File: src/rtl/rv_fetch_pkg.sv
// Shared types and constants for the instruction-fetch front end.
package rv_fetch_pkg;

  localparam int unsigned XLEN     = 32;
  localparam logic [31:0] RESET_PC = 32'h0;

  // One decoded-side queue entry: fetch address paired with its instruction word.
  typedef struct packed {
    logic [31:0] pc;
    logic [31:0] instr;
  } fetch_entry_t;

endpackage

File: src/rtl/fetch_fifo.sv
// Synchronous FIFO with async active-low reset and synchronous clear.
// Head entry is presented directly from registered storage.
module fetch_fifo #(
  parameter int unsigned DEPTH = 4,
  parameter int unsigned WIDTH = 32
) (
  input  logic                             i_clk,
  input  logic                             i_rst_n,
  input  logic                             i_clr,
  input  logic                             i_push,
  input  logic [WIDTH-1:0]                 i_data,
  input  logic                             i_pop,
  output logic [WIDTH-1:0]                 o_data,
  output logic                             o_empty,
  output logic [$clog2(DEPTH+1)-1:0]       o_count
);

  localparam int unsigned PTR_W = (DEPTH > 1) ? $clog2(DEPTH) : 1;
  localparam int unsigned CNT_W = $clog2(DEPTH + 1);

  logic [WIDTH-1:0] r_mem [DEPTH];
  logic [PTR_W-1:0] r_wr_ptr;
  logic [PTR_W-1:0] r_rd_ptr;
  logic [CNT_W-1:0] r_count;

  logic w_full;
  logic w_do_push;
  logic w_do_pop;

  function automatic logic [PTR_W-1:0] ptr_inc(input logic [PTR_W-1:0] p);
    return (p == PTR_W'(DEPTH - 1)) ? '0 : p + PTR_W'(1);
  endfunction

  // Push/pop qualification; a full FIFO may still push when it also pops.
  always_comb begin
    w_full    = (r_count == CNT_W'(DEPTH));
    w_do_pop  = i_pop & (r_count != '0);
    w_do_push = i_push & (~w_full | w_do_pop);
  end

  // Storage write; cleared on reset so the head reads zero out of reset.
  always_ff @(posedge i_clk or negedge i_rst_n) begin
    if (!i_rst_n) begin
      for (int i = 0; i < DEPTH; i++) r_mem[i] <= '0;
    end else if (w_do_push && !i_clr) begin
      r_mem[r_wr_ptr] <= i_data;
    end
  end

  // Pointer and occupancy update; clear wins over push/pop.
  always_ff @(posedge i_clk or negedge i_rst_n) begin
    if (!i_rst_n) begin
      r_wr_ptr <= '0;
      r_rd_ptr <= '0;
      r_count  <= '0;
    end else if (i_clr) begin
      r_wr_ptr <= '0;
      r_rd_ptr <= '0;
      r_count  <= '0;
    end else begin
      if (w_do_push) r_wr_ptr <= ptr_inc(r_wr_ptr);
      if (w_do_pop)  r_rd_ptr <= ptr_inc(r_rd_ptr);
      if (w_do_push && !w_do_pop)      r_count <= r_count + CNT_W'(1);
      else if (w_do_pop && !w_do_push) r_count <= r_count - CNT_W'(1);
    end
  end

  // Head and status outputs.
  always_comb begin
    o_data  = r_mem[r_rd_ptr];
    o_empty = (r_count == '0);
    o_count = r_count;
  end

endmodule

File: src/rtl/ifetch_unit.sv
// Instruction-fetch front end: issues pc to imem, pairs in-order responses with
// their fetch address, buffers them for decode, and drives the PC advance strobe.
module ifetch_unit
  import rv_fetch_pkg::*;
#(
  parameter int unsigned FQ_DEPTH = 4
) (
  input  logic            clk,
  input  logic            reset_n,
  input  logic [XLEN-1:0] pc,
  input  logic            flush,
  output logic            pcWrite,
  output logic            imem_req_valid,
  output logic [XLEN-1:0] imem_req_addr,
  input  logic            imem_req_ready,
  input  logic            imem_rsp_valid,
  input  logic [XLEN-1:0] imem_rsp_data,
  output logic            id_valid,
  output logic [XLEN-1:0] id_instr,
  output logic [XLEN-1:0] id_pc,
  input  logic            id_ready
);

  localparam int unsigned CNT_W = $clog2(FQ_DEPTH + 1);
  localparam logic [CNT_W:0] DEPTH_W = (CNT_W + 1)'(FQ_DEPTH);

  logic [CNT_W-1:0] r_in_flight;
  logic [CNT_W-1:0] r_drop_cnt;
  logic [CNT_W-1:0] w_in_flight_d;
  logic [CNT_W-1:0] w_drop_cnt_d;

  logic             w_credit_ok;
  logic             w_accept;
  logic             w_rsp;
  logic             w_rsp_keep;
  logic             w_pop;

  logic [XLEN-1:0]  w_tag_head;
  logic             w_tag_empty;
  logic [CNT_W-1:0] w_unused_tag_count;

  fetch_entry_t     w_q_in;
  fetch_entry_t     w_q_head;
  logic             w_q_empty;
  logic [CNT_W-1:0] w_q_count;

  // Request side: credit counts slots already promised to in-flight fetches.
  always_comb begin
    w_credit_ok    = ({1'b0, r_in_flight} + {1'b0, w_q_count}) < DEPTH_W;
    imem_req_addr  = pc;
    imem_req_valid = reset_n & ~flush & w_credit_ok;
    w_accept       = imem_req_valid & imem_req_ready;
    pcWrite        = reset_n & (flush | w_accept);
  end

  // Response side: stray responses with nothing in flight are ignored; wrong-path
  // responses (drop_cnt > 0) and responses in a flush cycle are discarded.
  always_comb begin
    w_rsp      = imem_rsp_valid & (r_in_flight != '0);
    w_rsp_keep = w_rsp & ~flush & (r_drop_cnt == '0) & ~w_tag_empty;
    w_q_in     = '{pc: w_tag_head, instr: imem_rsp_data};
    w_pop      = id_valid & id_ready;
  end

  // Decode side outputs straight from the queue head.
  always_comb begin
    id_valid = ~w_q_empty & ~flush;
    id_instr = w_q_head.instr;
    id_pc    = w_q_head.pc;
  end

  // Counter next-state; on flush everything still outstanding becomes droppable.
  always_comb begin
    w_in_flight_d = r_in_flight;
    w_drop_cnt_d  = r_drop_cnt;
    if (w_accept) w_in_flight_d = w_in_flight_d + CNT_W'(1);
    if (w_rsp)    w_in_flight_d = w_in_flight_d - CNT_W'(1);
    if (flush) begin
      w_drop_cnt_d = w_in_flight_d;
    end else if (w_rsp && (r_drop_cnt != '0)) begin
      w_drop_cnt_d = r_drop_cnt - CNT_W'(1);
    end
  end

  // Counter registers.
  always_ff @(posedge clk or negedge reset_n) begin
    if (!reset_n) begin
      r_in_flight <= '0;
      r_drop_cnt  <= '0;
    end else begin
      r_in_flight <= w_in_flight_d;
      r_drop_cnt  <= w_drop_cnt_d;
    end
  end

  fetch_fifo #(
    .DEPTH (FQ_DEPTH),
    .WIDTH (XLEN)
  ) u_tag_fifo (
    .i_clk   (clk),
    .i_rst_n (reset_n),
    .i_clr   (flush),
    .i_push  (w_accept),
    .i_data  (pc),
    .i_pop   (w_rsp_keep),
    .o_data  (w_tag_head),
    .o_empty (w_tag_empty),
    .o_count (w_unused_tag_count)
  );

  fetch_fifo #(
    .DEPTH (FQ_DEPTH),
    .WIDTH ($bits(fetch_entry_t))
  ) u_instr_q (
    .i_clk   (clk),
    .i_rst_n (reset_n),
    .i_clr   (flush),
    .i_push  (w_rsp_keep),
    .i_data  (w_q_in),
    .i_pop   (w_pop),
    .o_data  (w_q_head),
    .o_empty (w_q_empty),
    .o_count (w_q_count)
  );

endmodule

File: config.mk
export PLATFORM = asap7
export DESIGN_NAME = ifetch_unit
export DESIGN_NICKNAME = d
export VERILOG_FILES = /design/src/rtl/rv_fetch_pkg.sv /design/src/rtl/fetch_fifo.sv /design/src/rtl/ifetch_unit.sv
export SDC_FILE = /design/constraint.sdc
export NUM_CORES = 1
export LEC_CHECK = 0
export ABC_AREA = 0
export BUFFER_PORTS_ARGS = -buffer_cell BUFx2_ASAP7_75t_R
export CAP_MARGIN = 20
export CORE_ASPECT_RATIO = 1.75
export CORE_MARGIN = 2
export CORE_UTILIZATION = 61
export CORNER = BC
export CTS_CLUSTER_SIZE = 16
export DETAILED_ROUTE_END_ITERATION = 8
export PLACE_DENSITY_LB_ADDON = 0.05
export SETUP_SLACK_MARGIN = 2.0
export SLEW_MARGIN = 20
export SYNTH_ARGS = -nofsm -noshare
export SYNTH_HDL_FRONTEND = slang
export SYNTH_HIERARCHICAL = 1
export SYNTH_MINIMUM_KEEP_SIZE = 0
export SYNTH_SLANG_ARGS = --single-unit
File: constraint.sdc
# times in ps, capacitances in fF
create_clock -name clk -period 330 [get_ports clk]
set_input_delay 66 -clock clk [delete_from_list [all_inputs] [get_ports clk]]
set_output_delay 66 -clock clk [all_outputs]
set_load 2 [all_outputs]
# ---- Word-level counts from Yosys, hierarchy flattened
# Index checks and enable logic that the tools add are counted.
dict set report totals {
  ff_bits 404
  input_bits 70
  out_inout_bits 99
  word_cells 129
}
dict set report classes {
  n_addsub 12
  order_cmp 7
  eq_ne 6
  muxes 34
  bitwise_logic 26
  n_reduce_logical 28
}
# op n
set ops {}
lappend ops {{$bwmux 256} 1}
lappend ops {{$mux 64} 3}
lappend ops {{$bmux 64 s2} 1}
lappend ops {{$bwmux 128} 1}
lappend ops {{$demux 64 s2} 1}
lappend ops {{$mux 32} 3}
lappend ops {{$bmux 32 s2} 1}
lappend ops {{$demux 32 s2} 1}
lappend ops {{$mux 3} 10}
lappend ops {{$mux 2} 12}
lappend ops {{$reduce_bool 3->1} 6}
lappend ops {{$and 1x1->1} 14}
lappend ops {{$ge 3x3->1 const B} 4}
lappend ops {{$not 2->3} 4}
lappend ops {{$sub 3x1->3 const B} 4}
lappend ops {{$reduce_bool 2->1} 5}
lappend ops {{$add 3x1->3 const B} 3}
lappend ops {{$logic_and 1x1->1} 9}
lappend ops {{$logic_not 3->1} 3}
lappend ops {{$add 2x1->2 const B} 4}
lappend ops {{$eq 2x2->1 const B} 4}
lappend ops {{$eq 3x3->1 const B} 2}
lappend ops {{$lt 3x1->1 const B} 2}
lappend ops {{$logic_not 1->1} 5}
lappend ops {{4 further kinds} 10}

# ---- Longest topological paths before layout
# Gate-level depths: netlist of run 1.
dict set report depth {
  depth_word 13
  ltp_mapped 11
  depth_no_buf 9
}

# ---- Cells and area by module
# Netlist of run 1, hierarchy kept.
# mod n_inst cells_per_inst area_per_inst_um2
set by_module_without_submodules {}
lappend by_module_without_submodules {{fetch_fifo at u_instr_q} 1 1566 210.316}
lappend by_module_without_submodules {{fetch_fifo at u_tag_fifo} 1 811 111.070}
lappend by_module_without_submodules {ifetch_unit 1 85 9.594}

# ---- Least setup slack after synthesis of run 1
# Ideal clock, no wire load.
dict set report synth_timing {
  path_type {register to register}
  start {reg r_in_flight[0]}
  end {reg u_tag_fifo/r_mem[10] in the netlist's numbering}
  setup_ps 5.2
  t_arrival_ps 289.3
  setup_slack_ps 35.5
  path_stages_with_launch 9
  n_path_buf 1
  synth_period_minus_slack_ps 294.5
  path_cell_list {DFFASRHQNx1 > NAND3x1 > AND3x1 > AND5x1 > INVx2 > AND4x2 > OR5x1 > BUFx4f > AO21x2}
}
dict set report synth_via {
  elab_chain_len 9
  word_cells_on_any_way 13
  cone_classes {add/sub: 1; order compare: 1; bitwise: 9; reduce/logical: 2}
}
# item line_no
set synth_lines {}
lappend synth_lines {{start, declared} ifetch_unit.sv:27} ;# logic [CNT_W-1:0] r_in_flight;
lappend synth_lines {{start signal, assigned} ifetch_unit.sv:91} ;# r_in_flight <= w_in_flight_d;
lappend synth_lines {{$reduce_bool 3->1} ifetch_unit.sv:59} ;# w_rsp = imem_rsp_valid & (r_in_flight != '0);
lappend synth_lines {{$and 1x1->1} ifetch_unit.sv:59}
lappend synth_lines {{$and 1x1->1 (3 in series)} ifetch_unit.sv:60} ;# w_rsp_keep = w_rsp & ~flush & (r_drop_cnt == '0) & ~w_tag_empty;
lappend synth_lines {{net w_rsp_keep} ifetch_unit.sv:35} ;# logic w_rsp_keep;
lappend synth_lines {{$and 1x1->1} fetch_fifo.sv:37} ;# w_do_pop = i_pop & (r_count != '0);
lappend synth_lines {{$or 1x1->1} fetch_fifo.sv:38} ;# w_do_push = i_push & (~w_full | w_do_pop);
lappend synth_lines {{$and 1x1->1} fetch_fifo.sv:38}
lappend synth_lines {{$logic_and 1x1->1} fetch_fifo.sv:45} ;# end else if (w_do_push && !i_clr) begin
lappend synth_lines {{end signal, assigned by index} fetch_fifo.sv:46} ;# r_mem[r_wr_ptr] <= i_data;
lappend synth_lines {{end, declared} fetch_fifo.sv:21} ;# logic [WIDTH-1:0] r_mem [DEPTH];
# The timed path passes the listed nets, and every way through them passes these cells.
# A chain may end at the register's enable or synchronous reset.

# ---- Worst setup path in the final report of run 1
dict set report layout_timing {
  start {reg u_instr_q.r_rd_ptr[0]}
  end {out id_instr[4]}
}
dict set report layout_via {
  elab_chain_len 4
}
# item line_no
set layout_lines {}
lappend layout_lines {{start, declared} fetch_fifo.sv:23} ;# logic [PTR_W-1:0] r_rd_ptr;
lappend layout_lines {{start signal, assigned} fetch_fifo.sv:62} ;# if (w_do_pop) r_rd_ptr <= ptr_inc(r_rd_ptr);
lappend layout_lines {{$not 2->3 (not written as such)} fetch_fifo.sv:70} ;# o_data = r_mem[r_rd_ptr];
lappend layout_lines {{$bmux 64 s2} fetch_fifo.sv:70}
lappend layout_lines {{$mux 64 (not written as such) (2 in series)} fetch_fifo.sv:70}
lappend layout_lines {{end, declared} ifetch_unit.sv:19} ;# output logic [XLEN-1:0] id_instr,
# No other way between the ends. The select of a mux whose other input is x is not followed.

==> results of run 1 <==
placed cells by master, fill, tap and decap left out, types with 10 or more instances in the layout:
master	n
NAND2x1_ASAP7_75t_R	96
BUFx6f_ASAP7_75t_R	31
NOR2x1_ASAP7_75t_R	101
AO21x2_ASAP7_75t_R	185
BUFx16f_ASAP7_75t_R	28
NAND2x2_ASAP7_75t_R	10
DFFASRHQNx1_ASAP7_75t_R	404
INVx1_ASAP7_75t_R	401
AND3x1_ASAP7_75t_R	15
OR3x1_ASAP7_75t_R	22
BUFx2_ASAP7_75t_R	165
TIEHIx1_ASAP7_75t_R	404
AND2x2_ASAP7_75t_R	10
OA211x2_ASAP7_75t_R	99
BUFx3_ASAP7_75t_R	67
AND4x1_ASAP7_75t_R	388
AO21x1_ASAP7_75t_R	400
power by group through the flow:
| stage | Combinational (W) | Clock [W] | Sequential, W |
|---|---|---|---|
| final | 0.000616 | 0.00144 | 0.00128 |
| after global routing | 0.000648 | 0.00150 | 0.00129 |
| after CTS | 0.000610 | 0.00145 | 0.00128 |
| after detailed placement | 0.000607 | 0 | 0.00131 |
| after global placement | 0.000600 | 0 | 0.00131 |
| after floorplan | 0.000464 | 0 | 0.00130 |
final cells by class:
cell class / instances / area, sq um / share of cell area, %
Clock buffer: 29 / 8.86 / 2.42
Clock inverter: 2 / 0.467 / 0.127
Inverter: 410 / 18.2 / 4.96
Multi-Input combinational cell: 1376 / 135 / 36.9
Sequential cell: 404 / 153 / 41.8
Tap cell: 226 / 6.59 / 1.80
Tie cell: 404 / 17.7 / 4.83
Timing Repair Buffer: 279 / 26.2 / 7.16
metal layers:
metal	share of wire, %	vias to the layer above
M7	0	-
M6	0	0
M5	1.4	0
M4	12	125
M3	53	1948
M2	33	13900
M1	-	8859
through the flow:
step	utilization, %	hold WS (ps)	setup TNS (ps)	cell area [sq um]	power, W
after detailed placement	66.0	47.4	0	353	0.00191
after global placement	66.0	47.2	0	353	0.00191
after floorplan	-	46.1	0	349	0.00177
after global routing	68.4	10.1	-59.3	366	0.00344
final	68.4	10.0	-8.99	366	0.00334
after CTS	67.8	8.13	0	363	0.00334
registers in the layout, indices dropped and copies added (netlist names):
register,cells
r_drop_cnt,3
r_in_flight,3
u_instr_q/o_count,3
u_instr_q/r_mem,256
u_instr_q/r_rd_ptr,2
u_instr_q/r_wr_ptr,2
u_tag_fifo/o_count,3
u_tag_fifo/r_mem,128
u_tag_fifo/r_rd_ptr,2
u_tag_fifo/r_wr_ptr,2
worst max-delay path by stage:
stage                           from                   end  slack (ps)
3_5_place_dp          imem_rsp_valid   u_instr_q/r_mem[50]          21
6_report       u_instr_q/r_rd_ptr[0]           id_instr[4]          -4
5_1_grt        u_instr_q/r_rd_ptr[0]           id_instr[4]          -7
4_1_cts        u_instr_q/r_rd_ptr[1]              id_pc[1]           3
2_1_floorplan         r_in_flight[0]  u_tag_fifo/r_mem[10]          35
3_3_place_gp          imem_rsp_valid   u_instr_q/r_mem[50]          24
repair_timing:
item	4_1_cts	5_1_grt
pin swaps	2	15
setup buffers	2	7
setup endpoints to repair	60	142
gates resized for setup	0	32
gates cloned	0	4
logic make-up after synthesis:
group	Yosys count
xor gates and xnor gates	5
other	3
and+or+nand+nor	674
DFF	404
AOI/OAI and AO/OA	697
buffers and inverters	679
==> reports/qor.log, run 1 <==
qor: place.dp_slack 20.7 ps
qor: sta.finalMaxSlewViolations 0
qor: logic_synthesis.synth_cell_type_count 39
qor: power_and_ir_drop.power.ir.vdd_worst 9.03 mV
qor: die.floorplan.rows 113
qor: setup_path.critical_path_depth 5
qor: logic_synthesis.synth.cell_area 331 sq um
qor: finish.flow.area_growth_from_synthesis 10.6%
qor: detailed_routing.finalWirelength 7790 um
qor: place.dp.final_hpwl 4870 um
qor: power_and_ir_drop.power_density 9120 nW/um^2
qor: sta.timing_hold_violations_final 0
qor: sta.fin_worst_skew 9.12 ps
qor: logic_synthesis.yosysTopAreaCellShare 46.3%
qor: logic_synthesis.synth_adder_area_share 0%
qor: logic_synthesis.synth.area.top_cells DFFASRHQNx1_ASAP7_75t_R 46%, AND4x1_ASAP7_75t_R 12%, AO21x1_ASAP7_75t_R 11%, AO21x2_ASAP7_75t_R 5.7%, INVx1_ASAP7_75t_R 5.3%
qor: setup_path.worst_path_dominant_cell_family compound AO/OA/AOI/OAI gates
qor: logic_synthesis.synth_ff_type DFFASRHQNx1_ASAP7_75t_R
qor: setup_path.cpPeakStageDelay 43 ps
qor: grt.use_m3 26.5%
qor: clock_tree.h-tree-depth 1
qor: min_path.min_path_type in -> async
qor: logic_synthesis.synth-warning-count 34
qor: power_and_ir_drop.netSwitchingPower 0.00108 W
qor: sta.setup_violations 6
qor: sta.fin_crit_sh 101%
qor: setup_path.crit_path_end_kind output port
qor: detailed_routing.antenna_violating_nets_post_route 0
qor: grt.globalRoute.busiestLayer M2
qor: run.cap_viol_max_count 0
qor: status.run_status complete, but fails checks
qor: sta.timing.max_slew.rel_slack 31.3%
qor: detailed_routing.detailroute.via_count 24,800
qor: power_and_ir_drop.combPwrFrac 18.5%
qor: setup_path.r2r_start r_in_flight[1]
qor: power_and_ir_drop.internal_power 0.00226 W
qor: clock_tree.cts_sinks 404
qor: logic_synthesis.synth_cells 2,462
qor: sta.finalWorstSetupSlack -3.66 ps
qor: grt.first_pass_grt_wire_length 12,000 um
qor: die.die_h 34.8 um
qor: power_and_ir_drop.part_of_the_total_power_dissipated_in_the_clock_network 43.2%
qor: grt.globalRoutem2Util 27.9%
qor: clock_tree.cts-buffers-inserted 29
qor: clock_tree.tritoncts_clock_tree done
qor: logic_synthesis.asyncSetResetFlopFracSynth 100%
qor: clock_tree.clk-insertion-delay-late 77 ps
qor: place.io_buffers 168
qor: sta.period_needed 334 ps
qor: setup_path.critPathRequiredTime 264 ps
qor: setup_path.timing.critical_path.slowest_stage_cell OA211x2_ASAP7_75t_R
qor: setup_path.critPathBufInv 3
qor: grt.vias_in_the_first_global_route 22,100
qor: logic_synthesis.ys_seq_elements 404
qor: logic_synthesis.synth-seq-area-share 46.3%
qor: grt.grt_max_degree 153
qor: status.failed_checks setup timing
qor: detailed_routing.drt_drc_violations_left 0
qor: clock_tree.cts_buffer_depth 3
qor: power_and_ir_drop.power_frac_seq 38.4%
qor: sta.rsz0062_at_grt yes
qor: logic_synthesis.largest_family_of_logic_cells_by_synthesized_area compound AO/OA/AOI/OAI gates
qor: sta.max_slew.worst_pin.slew 220 ps
qor: clock_tree.ctsHoldBuffers 0
qor: logic_synthesis.commonest_cells_post_synth 404 x DFFASRHQNx1_ASAP7_75t_R, 401 x INVx1_ASAP7_75t_R, 400 x AO21x1_ASAP7_75t_R, 388 x AND4x1_ASAP7_75t_R, 187 x BUFx2_ASAP7_75t_R
qor: logic_synthesis.yosysMostFrequentCell DFFASRHQNx1_ASAP7_75t_R
qor: power_and_ir_drop.power_switching_share 32.4%
qor: die.coreArea 535 sq um
qor: finish.final_layout_net_count 2,974
qor: setup_path.crit_path_max_fanout 37
qor: detailed_routing.drtIter0Drc 759
qor: clock_tree.clk_transition_reported_paths 12 ps
qor: setup_path.startpoint_type flip-flop
qor: logic_synthesis.postSynthAreaPerCell 0.134 sq um
qor: finish.layout.cells.non_filler 3,130
qor: die.dieWidth 21.6 um
qor: detailed_routing.drt_pre_antenna_iters 4
qor: finish.n_antenna_cell 0
qor: setup_path.r2r-end u_instr_q/r_mem[159]
qor: detailed_routing.wl_per_cell 2.49 um
qor: setup_path.worst_ep_arrival_time 268 ps
qor: finish.post_route_cells_drive_above_1_share 22.5%
qor: die.ports_placed_on_the_boundary 169
qor: setup_path.worstPathCellList BUFx6f -> BUFx24 -> OA211x2 -> AO21x1 -> BUFx3
qor: setup_path.r2r_setup_slack 10 ps
qor: clock_tree.ctsRootBufferMaster BUFx8_ASAP7_75t_R
qor: place.post-place-cells 3,084
qor: place.routabilityCongestion 0.579
qor: die.start_util 61.8%
qor: setup_path.r2r.worst_path.cells 7
qor: detailed_routing.m3_wirelength 4150 um
qor: finish.nFillCells 2,861
qor: grt.grt.m4_usage 2.18%
qor: power_and_ir_drop.leakage 200 nW
qor: logic_synthesis.synth_compound_area_share 20.4%
qor: logic_synthesis.synth.largest_area_cell DFFASRHQNx1_ASAP7_75t_R
qor: setup_path.setup.worst_path.class reg -> out
qor: detailed_routing.wire_length_the_detailed_router_placed_on_m2 2570 um
qor: sta.max_freq 3000 MHz
qor: logic_synthesis.synth_xor_xnor_area_share 0.247%
qor: logic_synthesis.post_synth_and_or_nand_nor_area_fraction 19.8%
qor: die.fp.dieArea 752 sq um
qor: detailed_routing.route.m4.wl 958 um
qor: grt.overflow 0
qor: detailed_routing.drt-vias-per-instance 7.93
qor: grt.globalRouteTotalUtil 12.0%
Power figures use the tool's default switching activity.
==> run 2: changes to the inputs <==
--- a/config.mk
+++ b/config.mk
@@ -10,7 +10,7 @@
 export CAP_MARGIN = 20
 export CORE_ASPECT_RATIO = 1.75
 export CORE_MARGIN = 2
-export CORE_UTILIZATION = 61
+export CORE_UTILIZATION = 50
 export CORNER = BC
 export CTS_CLUSTER_SIZE = 16
 export DETAILED_ROUTE_END_ITERATION = 8
==> run 2 against run 1 <==
The run now ends clean. Clock power about the same. Setup slack improved by 9.3 ps. Sequential power about the same. Clock-buffer cell count stayed put. Largest power group unchanged. Via count fell by 2.8%. Power increased by 0.18%. Critical path depth shrank 2. Combinational power barely moved.
==> reports/qor.log, run 2 (synthesis gave the netlist of run 1 again) <==
qor: sta.fin_worst_skew 8.63 ps
qor: place.io_buffers 168
qor: detailed_routing.drt_pre_antenna_iters 4
qor: setup_path.worst_path_dominant_cell_family buffers and inverters
qor: grt.overflow 0
qor: detailed_routing.detailroute.via_count 24,100
qor: status.run_status finished clean
qor: sta.max_slew.worst_pin.slew 183 ps
qor: sta.rsz0062_at_grt yes
qor: place.placed_instance_area 354 sq um
qor: detailed_routing.antenna_violating_nets_post_route 0
qor: sta.timing.setup.tns 0 ps
qor: min_path.holdPathEnd u_tag_fifo/r_mem[31]
qor: min_path.min_path_type in -> reg
qor: place.routabilityCongestion 0.560
qor: setup_path.critPathBufInv 2
qor: die.fp.dieArea 892 sq um
qor: finish.n_antenna_cell 0
qor: clock_tree.clk-insertion-delay-late 77 ps
qor: power_and_ir_drop.power.ir.vdd_worst 5.42 mV
qor: finish.largest_register u_instr_q/r_mem
qor: sta.max_freq 3080 MHz
qor: place.dp.final_hpwl 5050 um
qor: setup_path.r2r_start u_instr_q/o_count[2]
qor: power_and_ir_drop.fin_total_pwr 0.00335 W
qor: min_path.hp-start pc[31]
qor: finish.flow.area_growth_from_synthesis 10.5%
qor: detailed_routing.drt-vias-per-instance 7.65
qor: power_and_ir_drop.combPwrFrac 18.5%
qor: clock_tree.h-tree-depth 1
qor: setup_path.crit_path_max_fanout 64
qor: setup_path.crit_path_end_kind output port
qor: setup_path.worstPathCellList BUFx5 -> AO21x1 -> BUFx2
qor: clock_tree.cts-buffers-inserted 29
qor: die.dieWidth 23.4 um
qor: setup_path.critPathRequiredTime 264 ps
qor: finish.largest_reg_flops 256
qor: die.coreArea 654 sq um
qor: sta.period_needed 324 ps
qor: die.ports_placed_on_the_boundary 169
qor: power_and_ir_drop.power_frac_seq 38.3%
qor: sta.timing_hold_violations_final 0
qor: setup_path.timing.critical_path.slowest_stage_cell DFFASRHQNx1_ASAP7_75t_R
qor: power_and_ir_drop.part_of_the_total_power_dissipated_in_the_clock_network 43.2%
qor: setup_path.r2r_setup_slack 19 ps
qor: setup_path.r2r.worst_path.cells 11
qor: clock_tree.tritoncts_clock_tree done
qor: finish.final_layout_net_count 2,973
qor: sta.timing.max_slew.rel_slack 42.9%
qor: clock_tree.clk_transition_reported_paths 15 ps
qor: power_and_ir_drop.internal_power 0.00226 W
qor: detailed_routing.finalWirelength 8050 um
qor: finish.nFillCells 3,661
qor: sta.fin_crit_sh 98.3%
qor: finish.most-common-layout-cells 404 x DFFASRHQNx1_ASAP7_75t_R, 404 x TIEHIx1_ASAP7_75t_R, 400 x INVx1_ASAP7_75t_R, 400 x AO21x1_ASAP7_75t_R, 388 x AND4x1_ASAP7_75t_R
qor: setup_path.setup.worst_path.class reg -> out
qor: run.cap_viol_max_count 0
qor: power_and_ir_drop.power_switching_share 32.4%
qor: min_path.hold-path-cell-count 3
qor: setup_path.worst_ep_arrival_time 258 ps
qor: die.start_util 50.6%
qor: sta.finalMaxSlewViolations 0
qor: sta.setup_violations 0
qor: die.die_h 38.0 um
qor: detailed_routing.wl_per_cell 2.55 um
qor: clock_tree.cts_sinks 404
qor: grt.globalRouteTotalUtil 10.4%
qor: power_and_ir_drop.power_density 9160 nW/um^2
qor: grt.grt_max_degree 137
qor: power_and_ir_drop.leakage 197 nW
qor: finish.post_route_cells_drive_above_1_share 22.1%
qor: clock_tree.ctsHoldBuffers 0
qor: detailed_routing.drt_drc_violations_left 0
qor: clock_tree.cts_buffer_depth 3
qor: grt.first_pass_grt_wire_length 12,200 um
qor: detailed_routing.drtIter0Drc 747
qor: clock_tree.ctsRootBufferMaster BUFx8_ASAP7_75t_R
qor: finish.finalInstanceArea 366 sq um
qor: setup_path.startpoint_type flip-flop
qor: finish.top_regs u_instr_q/r_mem: 256 flops, u_tag_fifo/r_mem: 128 flops
qor: setup_path.cpPeakStageDelay 57 ps
qor: die.floorplan.rows 125
qor: grt.vias_in_the_first_global_route 21,900
qor: setup_path.r2r-end u_tag_fifo/r_mem[12]
qor: power_and_ir_drop.netSwitchingPower 0.00108 W
[run 2: cell count changes in the layout (fill, tap and decap cells not counted), moves of 2 or more]
cell / delta
BUFx3_ASAP7_75t_R: -7
BUFx6f_ASAP7_75t_R: +9
BUFx24_ASAP7_75t_R: -3
BUFx2_ASAP7_75t_R: +2
BUFx12f_ASAP7_75t_R: -3
BUFx4f_ASAP7_75t_R: -2
NAND2x1_ASAP7_75t_R: +9
NAND2x2_ASAP7_75t_R: -9
[run 2: worst min-delay path, delay by kind of cell]
kind / cells / cell delay (ps)
compound gates: 1 / 12
simple gates: 1 / 13
buf+inv: 1 / 14
[run 2: layer usage]
layer | wire, um | share of wire [%] | global-route usage (%) | up-vias
M1 | - | - | - | 8858
M2 | 2950 | 37 | 23.8 | 13800
M3 | 4280 | 53 | 23.2 | 1403
M4 | 685 | 8.5 | 1.65 | 114
M5 | 129 | 1.6 | 1.40 | 0
M6 | 0 | 0 | 0 | 0
M7 | 0 | 0 | 0 | -
[run 2: power by group through the flow]
stage	combinational [W]	sequential (W)	clock, W
4_1_cts	0.000610	0.00128	0.00146
3_5_place_dp	0.000607	0.00131	0
5_1_grt	0.000650	0.00129	0.00151
6_report	0.000618	0.00128	0.00145
2_1_floorplan	0.000464	0.00130	0
3_3_place_gp	0.000603	0.00131	0
[run 2: area by class of cell]
cell class,instances,area (sq um),area share (%)
sequential,404,153,41.9
timing repair inverter,1,0.0583,0.0160
timing repair buffer,277,25.4,6.94
clock buffer,29,8.86,2.42
clock inverter,2,0.467,0.128
multi-input combinational,1376,134,36.8
inverter,410,18.2,4.99
tap,250,7.29,1.99
tie,404,17.7,4.83
[run 2: what timing repair did]
action,4_1_cts,5_1_grt
setup endpoints to repair,36,49
gates resized for setup,9,18
cloned,0,1
setup buffers,1,3
pin swaps,2,2
[run 2: through the flow]
| stage | util (%) | setup WS [ps] | hold slack (ps) | instances |
|---|---|---|---|---|
| 2_1_floorplan | - | 35.5 | 46.1 | 2863 |
| 5_1_grt | 55.9 | -1.67 | 9.71 | 3153 |
| 6_report | 55.9 | 5.61 | 13.3 | 3153 |
| 4_1_cts | 55.6 | 0.794 | 6.52 | 3146 |
| 3_5_place_dp | 54.1 | 25.7 | 47.3 | 3114 |
| 3_3_place_gp | 54.1 | 26.4 | 47.2 | 3114 |
[run 2: how the worst max path moves through the flow]
stage                           from              endpoint  slack (ps)  depth (start not counted)
2_1_floorplan         r_in_flight[0]  u_tag_fifo/r_mem[10]          35                          8
3_3_place_gp                 reset_n   u_tag_fifo/r_mem[8]          26                          9
3_5_place_dp                 reset_n  u_tag_fifo/r_mem[11]          26                          9
4_1_cts        u_instr_q/r_rd_ptr[0]          id_instr[28]         0.8                          6
5_1_grt        u_instr_q/r_rd_ptr[1]              id_pc[2]          -2                          3
6_report       u_instr_q/r_rd_ptr[1]             id_pc[12]           6                          3
==> run 3: changes to the inputs <==
--- a/config.mk
+++ b/config.mk
@@ -12,7 +12,7 @@
 export CORE_MARGIN = 2
 export CORE_UTILIZATION = 50
 export CORNER = BC
-export CTS_CLUSTER_SIZE = 16
+export CTS_BUF_LIST = BUFx8_ASAP7_75t_R
 export DETAILED_ROUTE_END_ITERATION = 8
 export PLACE_DENSITY_LB_ADDON = 0.05
 export SETUP_SLACK_MARGIN = 2.0
==> run 3 against run 2 <==
Critical path depth rose by 2. Sequential share of layout area down 0.12 points. Flip-flop and latch count unchanged. Via count grew 0.58%. Utilization grew 0.17 points. Setup slack improved by 3.5 ps. Non-clock buffer count rose by 1. Die area unchanged. Maximum frequency grew 1.1%. Clock-buffer cell count grew 26. Power about the same. Routed wire length rose by 0.26%. Critical path type unchanged.
==> reports/qor.log, run 3 (synthesis gave the netlist of run 1 again) <==
qor: grt.grt_max_degree 137
qor: place.io_buffers 168
qor: run.cap_viol_max_count 0
qor: setup_path.worst_ep_arrival_time 255 ps
qor: min_path.holdPathEnd u_instr_q/r_mem[147]
qor: setup_path.r2r_start u_instr_q/o_count[2]
qor: setup_path.timing.critical_path.slowest_stage_cell DFFASRHQNx1_ASAP7_75t_R
qor: sta.finalMaxSlewViolations 0
qor: finish.post_route_cells_drive_above_1_share 23.0%
qor: detailed_routing.drtIter0Drc 744
qor: sta.max_slew.worst_pin.slew 183 ps
qor: sta.fin_hold_ws 25.0 ps
qor: setup_path.setup.worst_path.class reg -> out
qor: status.run_status finished clean
qor: setup_path.cpPeakStageDelay 46 ps
qor: clock_tree.ctsRootBufferMaster BUFx8_ASAP7_75t_R
qor: die.ports_placed_on_the_boundary 169
qor: clock_tree.cts_buffer_depth 3
qor: finish.most-common-layout-cells 410 x INVx1_ASAP7_75t_R, 404 x DFFASRHQNx1_ASAP7_75t_R, 404 x TIEHIx1_ASAP7_75t_R
qor: place.dp.final_hpwl 5050 um
qor: grt.globalRouteTotalUtil 10.5%
qor: sta.finalWorstSetupSlack 9.10 ps
qor: clock_tree.clk-insertion-delay-late 67 ps
qor: power_and_ir_drop.fin_total_pwr 0.00335 W
qor: die.floorplan.rows 125
qor: min_path.hold-path-cell-count 3
qor: finish.largest_reg_flops 256
qor: detailed_routing.wire_length_the_detailed_router_placed_on_m2 2920 um
qor: sta.timing_hold_violations_final 0
qor: place.dp_slack 25.7 ps
qor: die.dieWidth 23.4 um
qor: finish.final_layout_net_count 2,988
qor: finish.nFillCells 3,693
qor: sta.period_needed 321 ps
qor: grt.first_pass_grt_wire_length 12,200 um
qor: setup_path.r2r.worst_path.cells 11
qor: clock_tree.tritoncts_clock_tree done
qor: clock_tree.clk_transition_reported_paths 12 ps
qor: finish.n_antenna_cell 0
qor: sta.max_freq 3120 MHz
qor: clock_tree.cts-buffers-inserted 44
qor: sta.setup_violations 0
qor: die.die_h 38.0 um
qor: finish.top_regs u_instr_q/r_mem: 256 flops, u_tag_fifo/r_mem: 128 flops
qor: min_path.min_path_type in -> reg
qor: detailed_routing.finalWirelength 8070 um
qor: power_and_ir_drop.power_density 9120 nW/um^2
qor: detailed_routing.drt_drc_violations_left 0
qor: power_and_ir_drop.leakage 196 nW
qor: sta.fin_worst_skew 4.29 ps
qor: setup_path.critPathRequiredTime 264 ps
qor: finish.largest_register u_instr_q/r_mem
qor: setup_path.worstPathCellList BUFx10 -> NAND2x1 -> OA211x2 -> AO21x1 -> BUFx2
qor: clock_tree.h-tree-depth 2
qor: detailed_routing.antenna_violating_nets_post_route 0
qor: clock_tree.cts_sinks 404
qor: grt.overflow 0
qor: detailed_routing.drt_pre_antenna_iters 4
qor: die.fp.dieArea 892 sq um
qor: sta.rsz0062_at_grt yes
qor: detailed_routing.wl_per_cell 2.52 um
qor: sta.timing.max_slew.rel_slack 42.8%
qor: die.start_util 50.6%
qor: detailed_routing.detailroute.via_count 24,300
qor: detailed_routing.m3_wirelength 4260 um
qor: setup_path.r2r-end u_tag_fifo/r_mem[11]
qor: setup_path.critPathBufInv 2
qor: setup_path.worst_path_dominant_cell_family flip-flops
qor: detailed_routing.highest-signal-layer M5
qor: sta.timing.setup.tns 0 ps
qor: setup_path.r2r_setup_slack 19 ps
qor: place.routabilityCongestion 0.560
qor: power_and_ir_drop.power.ir.vdd_worst 4.57 mV
qor: setup_path.startpoint_type flip-flop
qor: setup_path.crit_path_max_fanout 80
qor: finish.layout_commonest_cell INVx1_ASAP7_75t_R
qor: setup_path.critical_path_depth 5
qor: sta.fin_crit_sh 97.2%
qor: detailed_routing.drt-vias-per-instance 7.59
qor: die.coreArea 654 sq um
qor: detailed_routing.route.m4.wl 747 um
qor: setup_path.crit_path_end_kind output port
qor: finish.flow.area_growth_from_synthesis 10.8%
qor: min_path.hp-start imem_rsp_data[19]
qor: grt.vias_in_the_first_global_route 22,000
## run 3: changes by cell type in the layout (fill, tap and decap cells not counted), sizes merged
cell / before / now
CKINVDC: 1 / 0
INV: 412 / 433
BUF: 306 / 333
## run 3: final cells by class
| cell class | count | area (sq um) | share of cell area, % |
|---|---|---|---|
| well taps | 250 | 7.29 | 1.99 |
| repair buffers | 278 | 25.1 | 6.84 |
| tie cells | 404 | 17.7 | 4.82 |
| flip-flops and latches | 404 | 153 | 41.8 |
| multi-input cells | 1376 | 134 | 36.7 |
| clock inverters | 23 | 1.25 | 0.342 |
| inverters | 410 | 18.2 | 4.96 |
| clock buffers | 55 | 9.62 | 2.62 |
## run 3: per-layer routing
metal | up-vias | GRT usage (%)
M4 | 121 | 2.13
M1 | 8920 | -
M2 | 13800 | 23.7
M3 | 1452 | 23.2
M6 | 0 | 0
M7 | - | 0
M5 | 0 | 1.56
## run 3: power by group
| group | switching [W] | internal (W) | total (W) |
|---|---|---|---|
| combinational | 0.000361 | 0.000258 | 0.000619 |
| sequential | 0.0000539 | 0.00123 | 0.00128 |
| clock | 0.000676 | 0.000770 | 0.00145 |
| total | 0.00109 | 0.00225 | 0.00335 |
## run 3: worst max path at each step
| stage | endpoint | startpoint | slack [ps] |
|---|---|---|---|
| after floorplan | u_tag_fifo/r_mem[10] | r_in_flight[0] | 35 |
| after global placement | u_tag_fifo/r_mem[8] | reset_n | 26 |
| after detailed placement | u_tag_fifo/r_mem[11] | reset_n | 26 |
| after CTS | pcWrite | u_instr_q/o_count[2] | 3 |
| after global routing | id_pc[10] | u_instr_q/r_rd_ptr[1] | 0.7 |
| final | id_pc[24] | u_instr_q/r_rd_ptr[0] | 9 |
## run 3: worst register-to-register path, delay by kind of cell (launching register included)
kind | cells | stage delay, ps
AO/OA/AOI/OAI | 2 | 75
AND/OR/NAND/NOR | 3 | 55
flip-flops | 1 | 43
buffers and inverters | 6 | 124
## run 3: per-stage QoR
step,std cells,utilization (%),area [sq um]
6_report,3200,56.0,367
5_1_grt,3200,56.0,367
4_1_cts,3192,55.8,365
3_5_place_dp,3114,54.1,354
3_3_place_gp,3114,54.1,354
2_1_floorplan,2863,-,349
## run 3: repair_timing
action	CTS	global route
hold endpoints to repair	0	0
pin swaps	1	2
setup buffers	0	5
hold buffers	0	0
setup endpoints to repair	6	38
resized for setup	2	7
